File: src/rtl/mem_stall_ctrl.sv
// Data-memory access controller for the MEM stage. Stalls the pipeline while a
// load/store is outstanding, latches the access and captures load data for MEM/WB.
module mem_stall_ctrl #(
    parameter int TIMEOUT = 16
) (
    input  logic        clk_i,
    input  logic        rst_i,
    input  logic [1:0]  M_i,
    input  logic [31:0] addr_i,
    input  logic [31:0] wdata_i,
    input  logic        mem_ack_i,
    input  logic [31:0] mem_rdata_i,
    input  logic        err_clr_i,
    output logic        mem_req_o,
    output logic        mem_we_o,
    output logic [31:0] mem_addr_o,
    output logic [31:0] mem_wdata_o,
    output logic        stall_o,
    output logic        bubble_o,
    output logic [31:0] rdata_o,
    output logic        rdata_valid_o,
    output logic        err_o
);

    // A TIMEOUT of 1 still needs a one-bit counter.
    localparam int              CNT_W    = (TIMEOUT > 1) ? $clog2(TIMEOUT) : 1;
    localparam logic [CNT_W-1:0] CNT_LAST = CNT_W'(TIMEOUT - 1);

    typedef enum logic [1:0] {
        ST_IDLE,
        ST_REQ,
        ST_DONE
    } state_t;

    state_t            state_reg, state_next;
    logic [CNT_W-1:0]  cnt_reg, cnt_next;
    logic [31:0]       addr_reg, addr_next;
    logic [31:0]       wdata_reg, wdata_next;
    logic [31:0]       rdata_reg, rdata_next;
    logic              we_reg, we_next;
    logic              err_reg, err_next;
    logic              err_set;

    always_ff @(posedge clk_i) begin
        if (rst_i) begin
            state_reg <= ST_IDLE;
            cnt_reg   <= '0;
            addr_reg  <= '0;
            wdata_reg <= '0;
            rdata_reg <= '0;
            we_reg    <= 1'b0;
            err_reg   <= 1'b0;
        end else begin
            state_reg <= state_next;
            cnt_reg   <= cnt_next;
            addr_reg  <= addr_next;
            wdata_reg <= wdata_next;
            rdata_reg <= rdata_next;
            we_reg    <= we_next;
            err_reg   <= err_next;
        end
    end

    always_comb begin
        state_next    = state_reg;
        cnt_next      = cnt_reg;
        addr_next     = addr_reg;
        wdata_next    = wdata_reg;
        rdata_next    = rdata_reg;
        we_next       = we_reg;
        err_set       = 1'b0;
        stall_o       = 1'b0;
        mem_req_o     = 1'b0;
        rdata_valid_o = 1'b0;

        case (state_reg)
            ST_IDLE: begin
                // Stall in the detect cycle itself so EX/MEM holds the access.
                if (M_i != 2'b00) begin
                    stall_o    = 1'b1;
                    addr_next  = addr_i;
                    wdata_next = wdata_i;
                    we_next    = M_i[0];
                    cnt_next   = '0;
                    state_next = ST_REQ;
                end
            end
            ST_REQ: begin
                stall_o   = 1'b1;
                mem_req_o = 1'b1;
                if (mem_ack_i) begin
                    rdata_next = we_reg ? 32'h0 : mem_rdata_i;
                    state_next = ST_DONE;
                end else if (cnt_reg == CNT_LAST) begin
                    // Ack takes priority, so the error is only raised without one.
                    err_set    = 1'b1;
                    rdata_next = 32'h0;
                    state_next = ST_DONE;
                end else begin
                    cnt_next = cnt_reg + CNT_W'(1);
                end
            end
            ST_DONE: begin
                // Pipeline advances here; M_i still shows the finished access.
                rdata_valid_o = 1'b1;
                state_next    = ST_IDLE;
            end
            default: begin
                state_next = ST_IDLE;
            end
        endcase

        if (err_set) begin
            err_next = 1'b1;
        end else if (err_clr_i) begin
            err_next = 1'b0;
        end else begin
            err_next = err_reg;
        end
    end

    assign bubble_o    = stall_o;
    assign mem_we_o    = we_reg;
    assign mem_addr_o  = addr_reg;
    assign mem_wdata_o = wdata_reg;
    assign rdata_o     = rdata_reg;
    assign err_o       = err_reg;

endmodule

File: config.mk
export PLATFORM = asap7
export DESIGN_NAME = mem_stall_ctrl
export DESIGN_NICKNAME = d
export VERILOG_FILES = /design/src/rtl/mem_stall_ctrl.sv
export SDC_FILE = /design/constraint.sdc
export NUM_CORES = 1
export LEC_CHECK = 0
export BUFFER_PORTS_ARGS = -buffer_cell BUFx2_ASAP7_75t_R
export CELL_PAD_IN_SITES_DETAIL_PLACEMENT = 0
export CELL_PAD_IN_SITES_GLOBAL_PLACEMENT = 1
export CORE_UTILIZATION = 34
export CORNER = BC
export CTS_BUF_LIST = BUFx4_ASAP7_75t_R
export CTS_CLUSTER_DIAMETER = 5
export DETAILED_ROUTE_END_ITERATION = 12
export GPL_ROUTABILITY_DRIVEN = 0
export PLACE_DENSITY = 0.9
export SLEW_MARGIN = 15
export SYNTH_ARGS = -nofsm -noshare
export SYNTH_HDL_FRONTEND = slang
export SYNTH_SLANG_ARGS = --single-unit
File: constraint.sdc
# times in ps, capacitances in fF
create_clock -name clk_i -period 160 [get_ports clk_i]
set_clock_uncertainty 15 [all_clocks]
set_input_delay 24 -clock clk_i [delete_from_list [all_inputs] [get_ports clk_i]]
set_output_delay 24 -clock clk_i [all_outputs]
set_load 0.5 [all_outputs]
* Word-level counts from Yosys, hierarchy flattened
Cells that the tools add are included.
** Cells by class
- Add/sub/neg operators :: 1
- Equality and inequality tests :: 7
- Mux-type cells :: 20
- Reduce and logical (&&, ||, !) cells :: 9
** Operators with widths (count)
- $mux 32 :: 3
- $mux 4 :: 3
- $mux 1 :: 8
- $pmux 4 s2 :: 1
- $reduce_bool 2->1 :: 4
- $mux 2 :: 3
- $ne 2x2->1 const B :: 3
- $reduce_and 2->1 :: 3
- $add 4x1->4 const B :: 1
- $eq 4x4->1 const B :: 1
- $pmux 2 s2 :: 1
- $reduce_and 4->1 :: 1
- $ne 3x3->1 const B :: 1
- $eq 2x1->1 const B :: 1
- $eq 2x2->1 const B :: 1
- $logic_not 2->1 :: 1
- $pmux 1 s2 :: 1
** Storage, ports and cells
- Register bits after elaboration :: 104
- Bits of input ports :: 102
- Output and inout port bits :: 102
- Logic and storage cells :: 44

* Longest topological paths before layout
Gate-level depths: netlist of the first run.
- Word-level depth :: 5
- Depth in mapped cells :: 6

* Least setup slack after synthesis of the first run
Ideal clock, no wire load.
- Path type :: register to register
- Start point :: register state_reg[0]
- End point :: register rdata_reg[10], in the netlist rdata_o[10]
- Library setup time :: 15.1 ps
- Arrival :: 140.3 ps
- Required time :: 129.9 ps
- Setup slack :: -10.3 ps
- Stages on the path, launching flop included :: 7
- Cells stage by stage :: DFFHQNx1 -> BUFx6f -> INVx4 -> AND2x4 -> AND4x2 -> BUFx6f -> AO22x2
** On the way
- Longest elaborated chain between the ends :: 2
** Ends and longest elaborated chain
- from (decl) :: RTL line 35 : state_t state_reg, state_next;
- from (signal assigned) :: RTL line 54 : state_reg <= state_next;
- $eq 2x1->1 :: RTL line 76 : case (state_reg)
- $reduce_and 2->1 (no source line)
- to (signal assigned) :: RTL line 58 : rdata_reg <= rdata_next;
- to (decl) :: RTL line 39 : logic [31:0] rdata_reg, rdata_next;
Every way passes these cells.
A chain may end at the register's enable or synchronous reset.

* Worst setup path in the final report of the first run
- Start point :: register state_reg[0]
- End point :: output stall_o
** On the way
- Longest elaborated chain between the ends :: 2
- Elaborated cells on any way between the ends :: 3
** Ends and longest elaborated chain
- $eq 2x1->1 or $logic_not 2->1 (tied branches) :: RTL line 76
- $pmux 1 s2 * :: RTL line 76
- to (decl) :: RTL line 18 : output logic stall_o,
Every way passes the cells marked *; elsewhere a longest branch is shown, timed or not.

==> qor.yml, run 1 <==
status: "finished, violations left"
failed_checks: "negative setup slack"
wl_m2_um: 611
p_comb_frac: 0.309
pwr-share-seq: 0.476
ys_seq_area_frac: 0.513
dp_slack_ps: -20.7
vdd_drop_max_mv: 6.88
cap_violations: 0
row_count: 48
clk_latency_ps: 49
dp_cells: 727
firstDrtPassIters: 4
setup.worst_path.end_class: "output port"
ios: 204
die_h_um: 15.2
critPathMaxFanout: 3
dp_hpwl_mm: 1.08
io_buffers: 203
area_delta_synth_final_pct: 63.2
ys.flop_type: "DFFHQNx1"
cts_root_buf: "BUFx4"
hold_path.startpoint: "rst_i"
p_int_mw: 1.73
netlist_area_um2: 59.1
reg2reg_from: "state_reg[1]"
layout_common_cells: "366 x BUFx2, 103 x INVx1, 103 x DFFHQNx1"
cts_buffers: 9
synthCells: 433
power_frac_clock: 0.215
grt_pass1_wl_mm: 2.54
swShare: 0.263
synth.avg_cell_area_um2: 0.136
nNetsFinal: 939
ys_async_sr_fraction: 0
h-tree-depth: 3
routed-wl-m3_um: 828
final_max_slew_viol_count: 0
fmax_mhz: 5070
syn-num-nets: 535
power.switching_mw: 0.617
tightest_slew_ps: 60.3
grt_pass1_vias: 5559
fin_ws_ps: -37.2
rsz0062_at_grt: "yes"
cts_tree: "done"
gr-total-overflow: 0
ys_types: 27
top_layer: "M5"
required_ps: 121
clk_pin_slew_ps: 23
antenna_cells: 0
layoutNonFillerInstCount: 938
fin_crit_ps: 197
start_util: 0.347
ant_nets: 0
wl_per_cell_um: 1.85
critPathLaunch: "state_reg[0]"
die_w_um: 15.2
dieArea_um2: 231
via_per_inst: 5.87
hold_viol: 0
drt_iter0_markers: 78
start_kind: "flip-flop"
grt_max_degree: 41
setup_violations: 106
ys_ff_latch: 104
drive_gt1_frac: 0.730
min_path_type: "input port to flip-flop"
drc_errors: 0
power_density_nw_per_um2: 24300
core_area_um2: 170
wl_mm: 1.73
path_class: "flip-flop to output port"
cts_buffer_depth: 2
cts_sinks: 104
relSlewSlack: 0.812
p_leak_nw: 63.4
crit_arrival_ps: 158
dr_wl_m4_um: 175
ys_warn_count: 1
final_common_cell: "BUFx2"
num_vias: 5510
grt_usage: 0.0856
min_period_over_period: 1.23
## cell type report
| cell class | instances | area, µm² |
|---|---|---|
| Clock buffer | 10 | 1.02 |
| Clock inverter | 6 | 0.437 |
| Fill cell | 773 | 73.6 |
| Inverter | 105 | 4.65 |
| Multi-Input combinational cell | 194 | 21.4 |
| Sequential cell | 104 | 30.3 |
| Tap cell | 96 | 2.80 |
| Timing Repair Buffer | 423 | 35.8 |
## through the flow
| stage | hold WS, ps | setup TNS [ps] | area (µm²) | total power [mW] | util |
|---|---|---|---|---|---|
| floorplan | 12.7 | -429 | 59.3 | 1.46 | - |
| global placement | 24.6 | -1407 | 76.9 | 1.64 | 0.452 |
| detailed placement | 24.6 | -1432 | 76.9 | 1.65 | 0.452 |
| CTS | -7.24 | -1611 | 91.3 | 2.24 | 0.537 |
| global route | 1.54 | -2789 | 96.4 | 2.41 | 0.567 |
| finish | 4.08 | -2319 | 96.4 | 2.34 | 0.567 |
## worst paths after layout
kind / to / slack, ps / depth (start not counted)
worst min register to register: rdata_o[4] / 29 / 2
worst min-delay path: cnt_reg[0] / 4 / 5
worst max register to register: rdata_o[8] / -32 / 7
worst max-delay path: stall_o / -37 / 5
## kinds of logic (layout without fill, tap and decap cells)
family | Yosys count | count (layout) | synth area share
AND/OR/NAND/NOR | 88 | 88 | 0.135
flip-flops | 104 | 104 | 0.513
AO/OA/AOI/OAI | 106 | 106 | 0.225
buffers and inverters | 135 | 544 | 0.127
## routing by layer
layer,track usage,up-vias
M2,0.172,2797
M5,0.0447,0
M1,-,2203
M4,0.0298,130
M6,0,0
M3,0.172,380
M7,0,-
## power groups by stage
stage | logic, mW | clock network, mW | registers, mW
after global placement | 0.486 | 0 | 1.15
after global routing | 0.753 | 0.538 | 1.12
after CTS | 0.617 | 0.513 | 1.11
final | 0.724 | 0.504 | 1.12
after detailed placement | 0.492 | 0 | 1.15
after floorplan | 0.305 | 0 | 1.15
## timing repair
action,in CTS,in global routing
gates resized for setup,24,30
endpoints found under the hold margin,103,16
setup buffers,4,8
endpoints found under the setup margin,102,106
hold buffers,151,16
pin swaps,2,10
gates cloned,6,10
## synth_stat cells, types with 2 or more instances
library cell    n  area (µm²)
DFFHQNx1      104        30.3
INVx1         104        4.55
OR2x2          68        5.95
OA211x2        65        7.58
AO22x2         30        4.37
BUFx2          16        1.17
BUFx6f          8        1.17
BUFx3           6       0.525
OR3x1           4       0.350
NAND2x1         3       0.262
OA21x2          3       0.306
OR4x1           3       0.306
AND2x2          2       0.175
AO22x1          2       0.262
AOI21x1         2       0.233
OR5x1           2       0.233
## critical path, cell delays in order (launching register included)
cell and delay [ps]:
DFFHQNx1 44, BUFx6f 16, INVx4 5, BUFx6f 11
OA21x2 18, BUFx3 13
Note: power is estimated with default switching activity, not from simulation.
==> inputs of run 2 (changes only) <==
--- a/config.mk
+++ b/config.mk
@@ -8,6 +8,7 @@
 export BUFFER_PORTS_ARGS = -buffer_cell BUFx2_ASAP7_75t_R
 export CELL_PAD_IN_SITES_DETAIL_PLACEMENT = 0
 export CELL_PAD_IN_SITES_GLOBAL_PLACEMENT = 1
+export CORE_MARGIN = 1.2
 export CORE_UTILIZATION = 34
 export CORNER = BC
 export CTS_BUF_LIST = BUFx4_ASAP7_75t_R
==> run 2 against run 1 <==
Net effect:
- the flow still finishes with violations (negative setup slack)
- critical path depth unchanged
- sequential power about the same
- combinational power down 16%
- routed wire length down 0.69%
- first-iteration DRC count up 5.1%
- via count down 1.1%
- non-clock buffer count down 17
- power down 3.6%
- clock power up 6.0%
- count of clock-buffer cells in the layout down 1
- global-route usage down 0.24 points
- sequential share of layout area up 1.4 points
- critical endpoint is now bubble_o
- largest cell class unchanged
- largest power group unchanged
==> qor.yml, run 2 (same netlist as run 1, synthesis figures left out) <==
status: "finished, violations left"
failed_checks: "negative setup slack"
p_total_mw: 2.26  # -3.6%
p_leak_nw: 59.1  # -6.7%
whs_endpoint: "rdata_o[26]"
r2r_slack_ps: -34  # about the same
gr-total-overflow: 0  # unchanged
reg2reg_from: "state_reg[1]"
power_density_nw_per_um2: 24500  # +0.69%
start_kind: "flip-flop"
hold_depth: 5  # unchanged
min_path_type: "input port to flip-flop"
dp_slack_ps: -16.7  # +4.04 ps
rsz0062_at_grt: "yes"
setup_tns_ps: -2564  # -245 ps
row_count: 48  # unchanged
firstDrtPassIters: 4  # unchanged
grt_pass1_vias: 5500  # -1.1%
path_class: "flip-flop to output port"
ios: 204  # unchanged
fin_ws_ps: -37.8  # -0.563 ps
hold_viol: 0  # unchanged
relSlewSlack: 0.772  # -0.0393
power_frac_clock: 0.236  # +0.021
drt_iter0_markers: 82  # +5.1%
swShare: 0.276  # +0.0125
num_vias: 5449  # -1.1%
grt_usage: 0.0833  # -0.00237
hold_path.startpoint: "mem_rdata_i[26]"
cts_root_buf: "BUFx4"
pwr-share-seq: 0.494  # +0.018
nNetsFinal: 922  # -1.8%
fin_crit_ps: 198  # +0.563 ps
crit_chain: "BUFx3, INVx4, BUFx6f, OA21x2, BUFx3"
wl_mm: 1.72  # -0.69%
setup.worst_path.end_class: "output port"
p_int_mw: 1.64  # -5.3%
wl_per_cell_um: 1.87  # +1.1%
die_h_um: 15.6  # +2.6%
slowest_delay_ps: 42  # -2 ps
crit_arrival_ps: 159  # about the same
drc_errors: 0  # unchanged
clk_pin_slew_ps: 25  # +2 ps
h-tree-depth: 3  # unchanged
layout_common_cells: "365 x BUFx2, 103 x INVx1, 103 x DFFHQNx1"
holdWs_ps: 4.45  # +0.366 ps
cp_slowest_cell: "DFFHQNx1"
fmax_mhz: 5060  # -0.28%
cts_buffer_depth: 2  # unchanged
clk_latency_ps: 51  # +2 ps
grt_pass1_wl_mm: 2.60  # +2.3%
grt_max_degree: 47  # +15%
layoutNonFillerInstCount: 921  # -1.8%
cts_tree: "done"
ant_nets: 0  # unchanged
min_period_over_period: 1.24  # +0.00352
p_comb_frac: 0.270  # -0.039
start_util: 0.347  # unchanged
via_per_inst: 5.92  # +0.72%
die_w_um: 15.6  # +2.6%
utilization: 0.543  # -0.0243
setup_violations: 105  # -0.94%
rr_endpoint: "mem_wdata_o[15]"
io_buffers: 203  # unchanged
dp_cells: 725  # -0.28%
fin_area_um2: 92.3  # -4.3%
dieArea_um2: 243  # +5.3%
postPlaceCellArea_um2: 76.5  # -0.53%
core_area_um2: 170  # unchanged
vdd_drop_max_mv: 5.92  # -14%
multiInputGateArea_um2: 21.3  # -0.48%
cts_buffers: 9  # unchanged
power.switching_mw: 0.622  # +0.95%
register_area_um2: 30.3  # unchanged
fillers: 737  # -4.7%
critPathMaxFanout: 3  # unchanged
antenna_cells: 0  # unchanged
crit_path_frequent_cell: "BUFx3"
final_common_cell: "BUFx2"
area_delta_synth_final_pct: 56.2
required_ps: 121  # about the same
final_max_slew_viol_count: 0  # unchanged
dp_hpwl_mm: 1.09  # +1.1%
cap_violations: 0  # unchanged
rr_worst_depth: 4  # -3
tightest_slew_ps: 72.9  # +12.6 ps
drive_gt1_frac: 0.725  # -0.00556
cts_sinks: 104  # unchanged
-- run 2: how the worst max path moves through the flow --
stage | startpoint | to | slack [ps] | cells after the start
after detailed placement | M_i[0] | mem_wdata_o[14] | -17 | 6
after global routing | state_reg[0] | stall_o | -44 | 5
final | state_reg[0] | bubble_o | -38 | 5
after floorplan | state_reg[0] | rdata_o[10] | -8 | 6
after CTS | state_reg[0] | bubble_o | -39 | 5
after global placement | M_i[0] | mem_wdata_o[9] | -15 | 6
-- run 2: repair_timing --
action | 4_1_cts | 5_1_grt
hold endpoints to repair | 103 | 16
gates resized for setup | 25 | 5
gates cloned | 6 | 1
endpoints found under the setup margin | 103 | 110
hold buffers | 151 | 16
pin swaps | 4 | 3
setup buffers | 3 | 3
-- run 2: critical path: cells and delay by family (launching register included) --
| family | cells | cell delay, ps |
|---|---|---|
| AOI/OAI and AO/OA | 1 | 18 |
| DFF | 1 | 42 |
| buffers and inverters | 4 | 48 |
-- run 2: area by class of cell --
type | count | area share
well taps | 96 | 0.0303
clock inverters | 7 | 0.00948
clock buffers | 9 | 0.00995
inverters | 105 | 0.0504
repair buffers | 406 | 0.340
multi-input cells | 194 | 0.231
flip-flops and latches | 104 | 0.329
-- run 2: power by group through the flow --
stage	Combinational, mW	Clock, mW	Sequential, mW
2_1_floorplan	0.305	0	1.15
3_3_place_gp	0.475	0	1.15
3_5_place_dp	0.481	0	1.15
4_1_cts	0.592	0.542	1.12
5_1_grt	0.640	0.567	1.12
6_report	0.610	0.534	1.11
-- run 2: per-layer routing --
metal	up-vias	wire length (µm)	global-route usage
M1	2169	-	-
M2	2774	582	0.159
M3	366	849	0.176
M4	140	154	0.0268
M5	0	137	0.0434
M6	0	0	0
M7	-	0	0
==> inputs of run 3 (changes only) <==
==> constraint.sdc (replaced) <==
# times in ps, capacitances in fF
create_clock -name clk_i -period 160 [get_ports clk_i]
set_clock_uncertainty 15 [all_clocks]
set_input_delay 24 -clock clk_i [delete_from_list [all_inputs] [get_ports clk_i]]
set_output_delay 24 -clock clk_i [all_outputs]
set_load 2 [all_outputs]
==> run 3 against run 2 <==
Net effect:
- the run still ends with negative setup slack unresolved
- worst hold slack improved by 0.31 ps
- via count increased by 0.68%
- global-route usage about the same
- sequential power about the same
- setup slack got worse by 1.9 ps
- power increased by 2.7%
- final cell count increased by 0.87%
- utilization increased by 0.67 points
- sequential cell count unchanged
- register-to-register slack improved by 4 ps
- die area unchanged
- largest cell class unchanged
==> qor.yml, run 3 (same netlist as run 1, synthesis figures left out) <==
status: "finished, violations left"
failed_checks: "negative setup slack"
cts_tree: "done"
cts_buffers: 9  # unchanged
firstDrtPassIters: 3  # -1
area_delta_synth_final_pct: 58.1
ant_nets: 0  # unchanged
reg2reg_from: "state_reg[0]"
num_vias: 5486  # +0.68%
dr_wl_m4_um: 152  # -1.3%
hold_path.startpoint: "wdata_i[16]"
layout_common_cells: "333 x BUFx2, 103 x INVx1, 103 x DFFHQNx1"
r2r_slack_ps: -30  # +4 ps
fmax_mhz: 5010  # -0.93%
rr_worst_depth: 8  # +4
drt_iter0_markers: 81  # -1.2%
clk_pin_slew_ps: 24  # about the same
setup_violations: 105  # unchanged
p_leak_nw: 60.7  # +2.8%
setup.worst_path.end_class: "output port"
crit_arrival_ps: 161  # +2 ps
path_class: "flip-flop to output port"
grt_pass1_vias: 5501  # +0.018%
dp_hpwl_mm: 1.09  # unchanged
drive_gt1_frac: 0.727  # +0.00264
cts_root_buf: "BUFx4"
p_total_mw: 2.32  # +2.7%
layoutNonFillerInstCount: 929  # +0.87%
required_ps: 121  # about the same
h-tree-depth: 3  # unchanged
slowest_delay_ps: 42  # about the same
crit_chain: "BUFx3, INVx4, BUFx6f, OA21x2, BUFx3"
antenna_cells: 0  # unchanged
die_h_um: 15.6  # unchanged
min_period_over_period: 1.25  # +0.0116
relSlewSlack: 0.763  # -0.00903
grt_usage: 0.0833  # about the same
grtUsagem4: 0.0268  # unchanged
final_max_slew_viol_count: 0  # unchanged
cts_buffer_depth: 2  # unchanged
crit_path_frequent_cell: "BUFx3"
die_w_um: 15.6  # unchanged
start_util: 0.347  # unchanged
cp_top_family: "buffers and inverters"
final_common_cell: "BUFx2"
row_count: 48  # unchanged
gr-total-overflow: 0  # unchanged
critPathLaunch: "state_reg[0]"
start_kind: "flip-flop"
cp_slowest_cell: "DFFHQNx1"
via_per_inst: 5.91  # -0.19%
wl_per_cell_um: 1.86  # -0.46%
fin_crit_ps: 200  # +1.86 ps
hold_viol: 0  # unchanged
cts_sinks: 104  # unchanged
routed-wl-m3_um: 865  # +1.9%
gr-usage-m3: 0.176  # unchanged
nNetsFinal: 930  # +0.87%
ios: 204  # unchanged
wl_mm: 1.73  # +0.41%
wl_m2_um: 584  # +0.34%
core_area_um2: 170  # unchanged
utilization: 0.549  # +0.00669
rr_endpoint: "rdata_o[10]"
grt_max_degree: 47  # unchanged
clk_latency_ps: 51  # about the same
dp_cells: 725  # unchanged
grt_pass1_wl_mm: 2.60  # about the same
critPathMaxFanout: 3  # unchanged
dieArea_um2: 243  # unchanged
cap_violations: 0  # unchanged
tightest_slew_ps: 75.8  # +2.89 ps
fin_ws_ps: -39.7  # -1.86 ps
critPathCapture: "bubble_o"
grt.busiest_layer: "M3"
critical_path_cell_count: 5  # unchanged
power_density_nw_per_um2: 24800  # +1.4%
vdd_drop_max_mv: 5.99  # +1.2%
drc_errors: 0  # unchanged
min_path_type: "input port to flip-flop"
grtUsagem2: 0.159  # about the same
rsz0062_at_grt: "yes"
worst-path-buf-inv: 4  # unchanged
io_buffers: 203  # unchanged
[run 3: final cells by class]
cell class	count	area, µm²
clock buffers	9	0.919
clock inverters	7	0.875
fillers	724	76.6
inverters	105	4.65
multi-input cells	194	21.3
flip-flops and latches	104	30.3
well taps	96	2.80
repair buffers	414	32.5
[run 3: through the flow]
| step | setup TNS (ps) | setup WS [ps] | hold slack (ps) | cell area, µm² |
|---|---|---|---|---|
| global placement | -1277 | -15.1 | 24.5 | 76.5 |
| floorplan | -481 | -10.1 | 12.7 | 59.3 |
| CTS | -2008 | -41.0 | -8.58 | 90.8 |
| global route | -2566 | -45.6 | 1.39 | 93.4 |
| detailed placement | -1361 | -16.7 | 24.5 | 76.5 |
| finish | -2344 | -39.7 | 4.76 | 93.4 |
[run 3: where the power goes]
group	switching, mW	leakage, nW	internal, mW
Combinational	0.281	42.7	0.390
Clock	0.364	1.20	0.169
Sequential	0.0251	16.8	1.09
Total	0.670	60.7	1.65
[run 3: per-layer routing]
layer | vias up | share of wire
M2 | 2794 | 0.34
M3 | 369 | 0.50
M5 | 0 | 0.074
M6 | 0 | 0
M4 | 138 | 0.088
M1 | 2185 | -
M7 | - | 0
[run 3: worst min path at each step]
stage | cells past startpoint | endpoint
after global placement | 2 | rdata_o[25]
final | 4 | mem_wdata_o[16]
after detailed placement | 2 | rdata_o[30]
after floorplan | 1 | rdata_o[10]
after CTS | 4 | rdata_o[0]
after global routing | 4 | mem_addr_o[1]
[run 3: tightest hold or removal path, delay by kind of cell]
family | cells | cell delay, ps
AO/OA/AOI/OAI | 1 | 23
buffers and inverters | 2 | 22
AND/OR/NAND/NOR | 1 | 15
[run 3: timing repair]
item,4_1_cts,5_1_grt
resized for setup,26,36
pin swaps,4,3
hold buffers,151,16
gates cloned,6,1
endpoints found under the setup margin,104,140
setup buffers,4,10
endpoints found under the hold margin,103,16
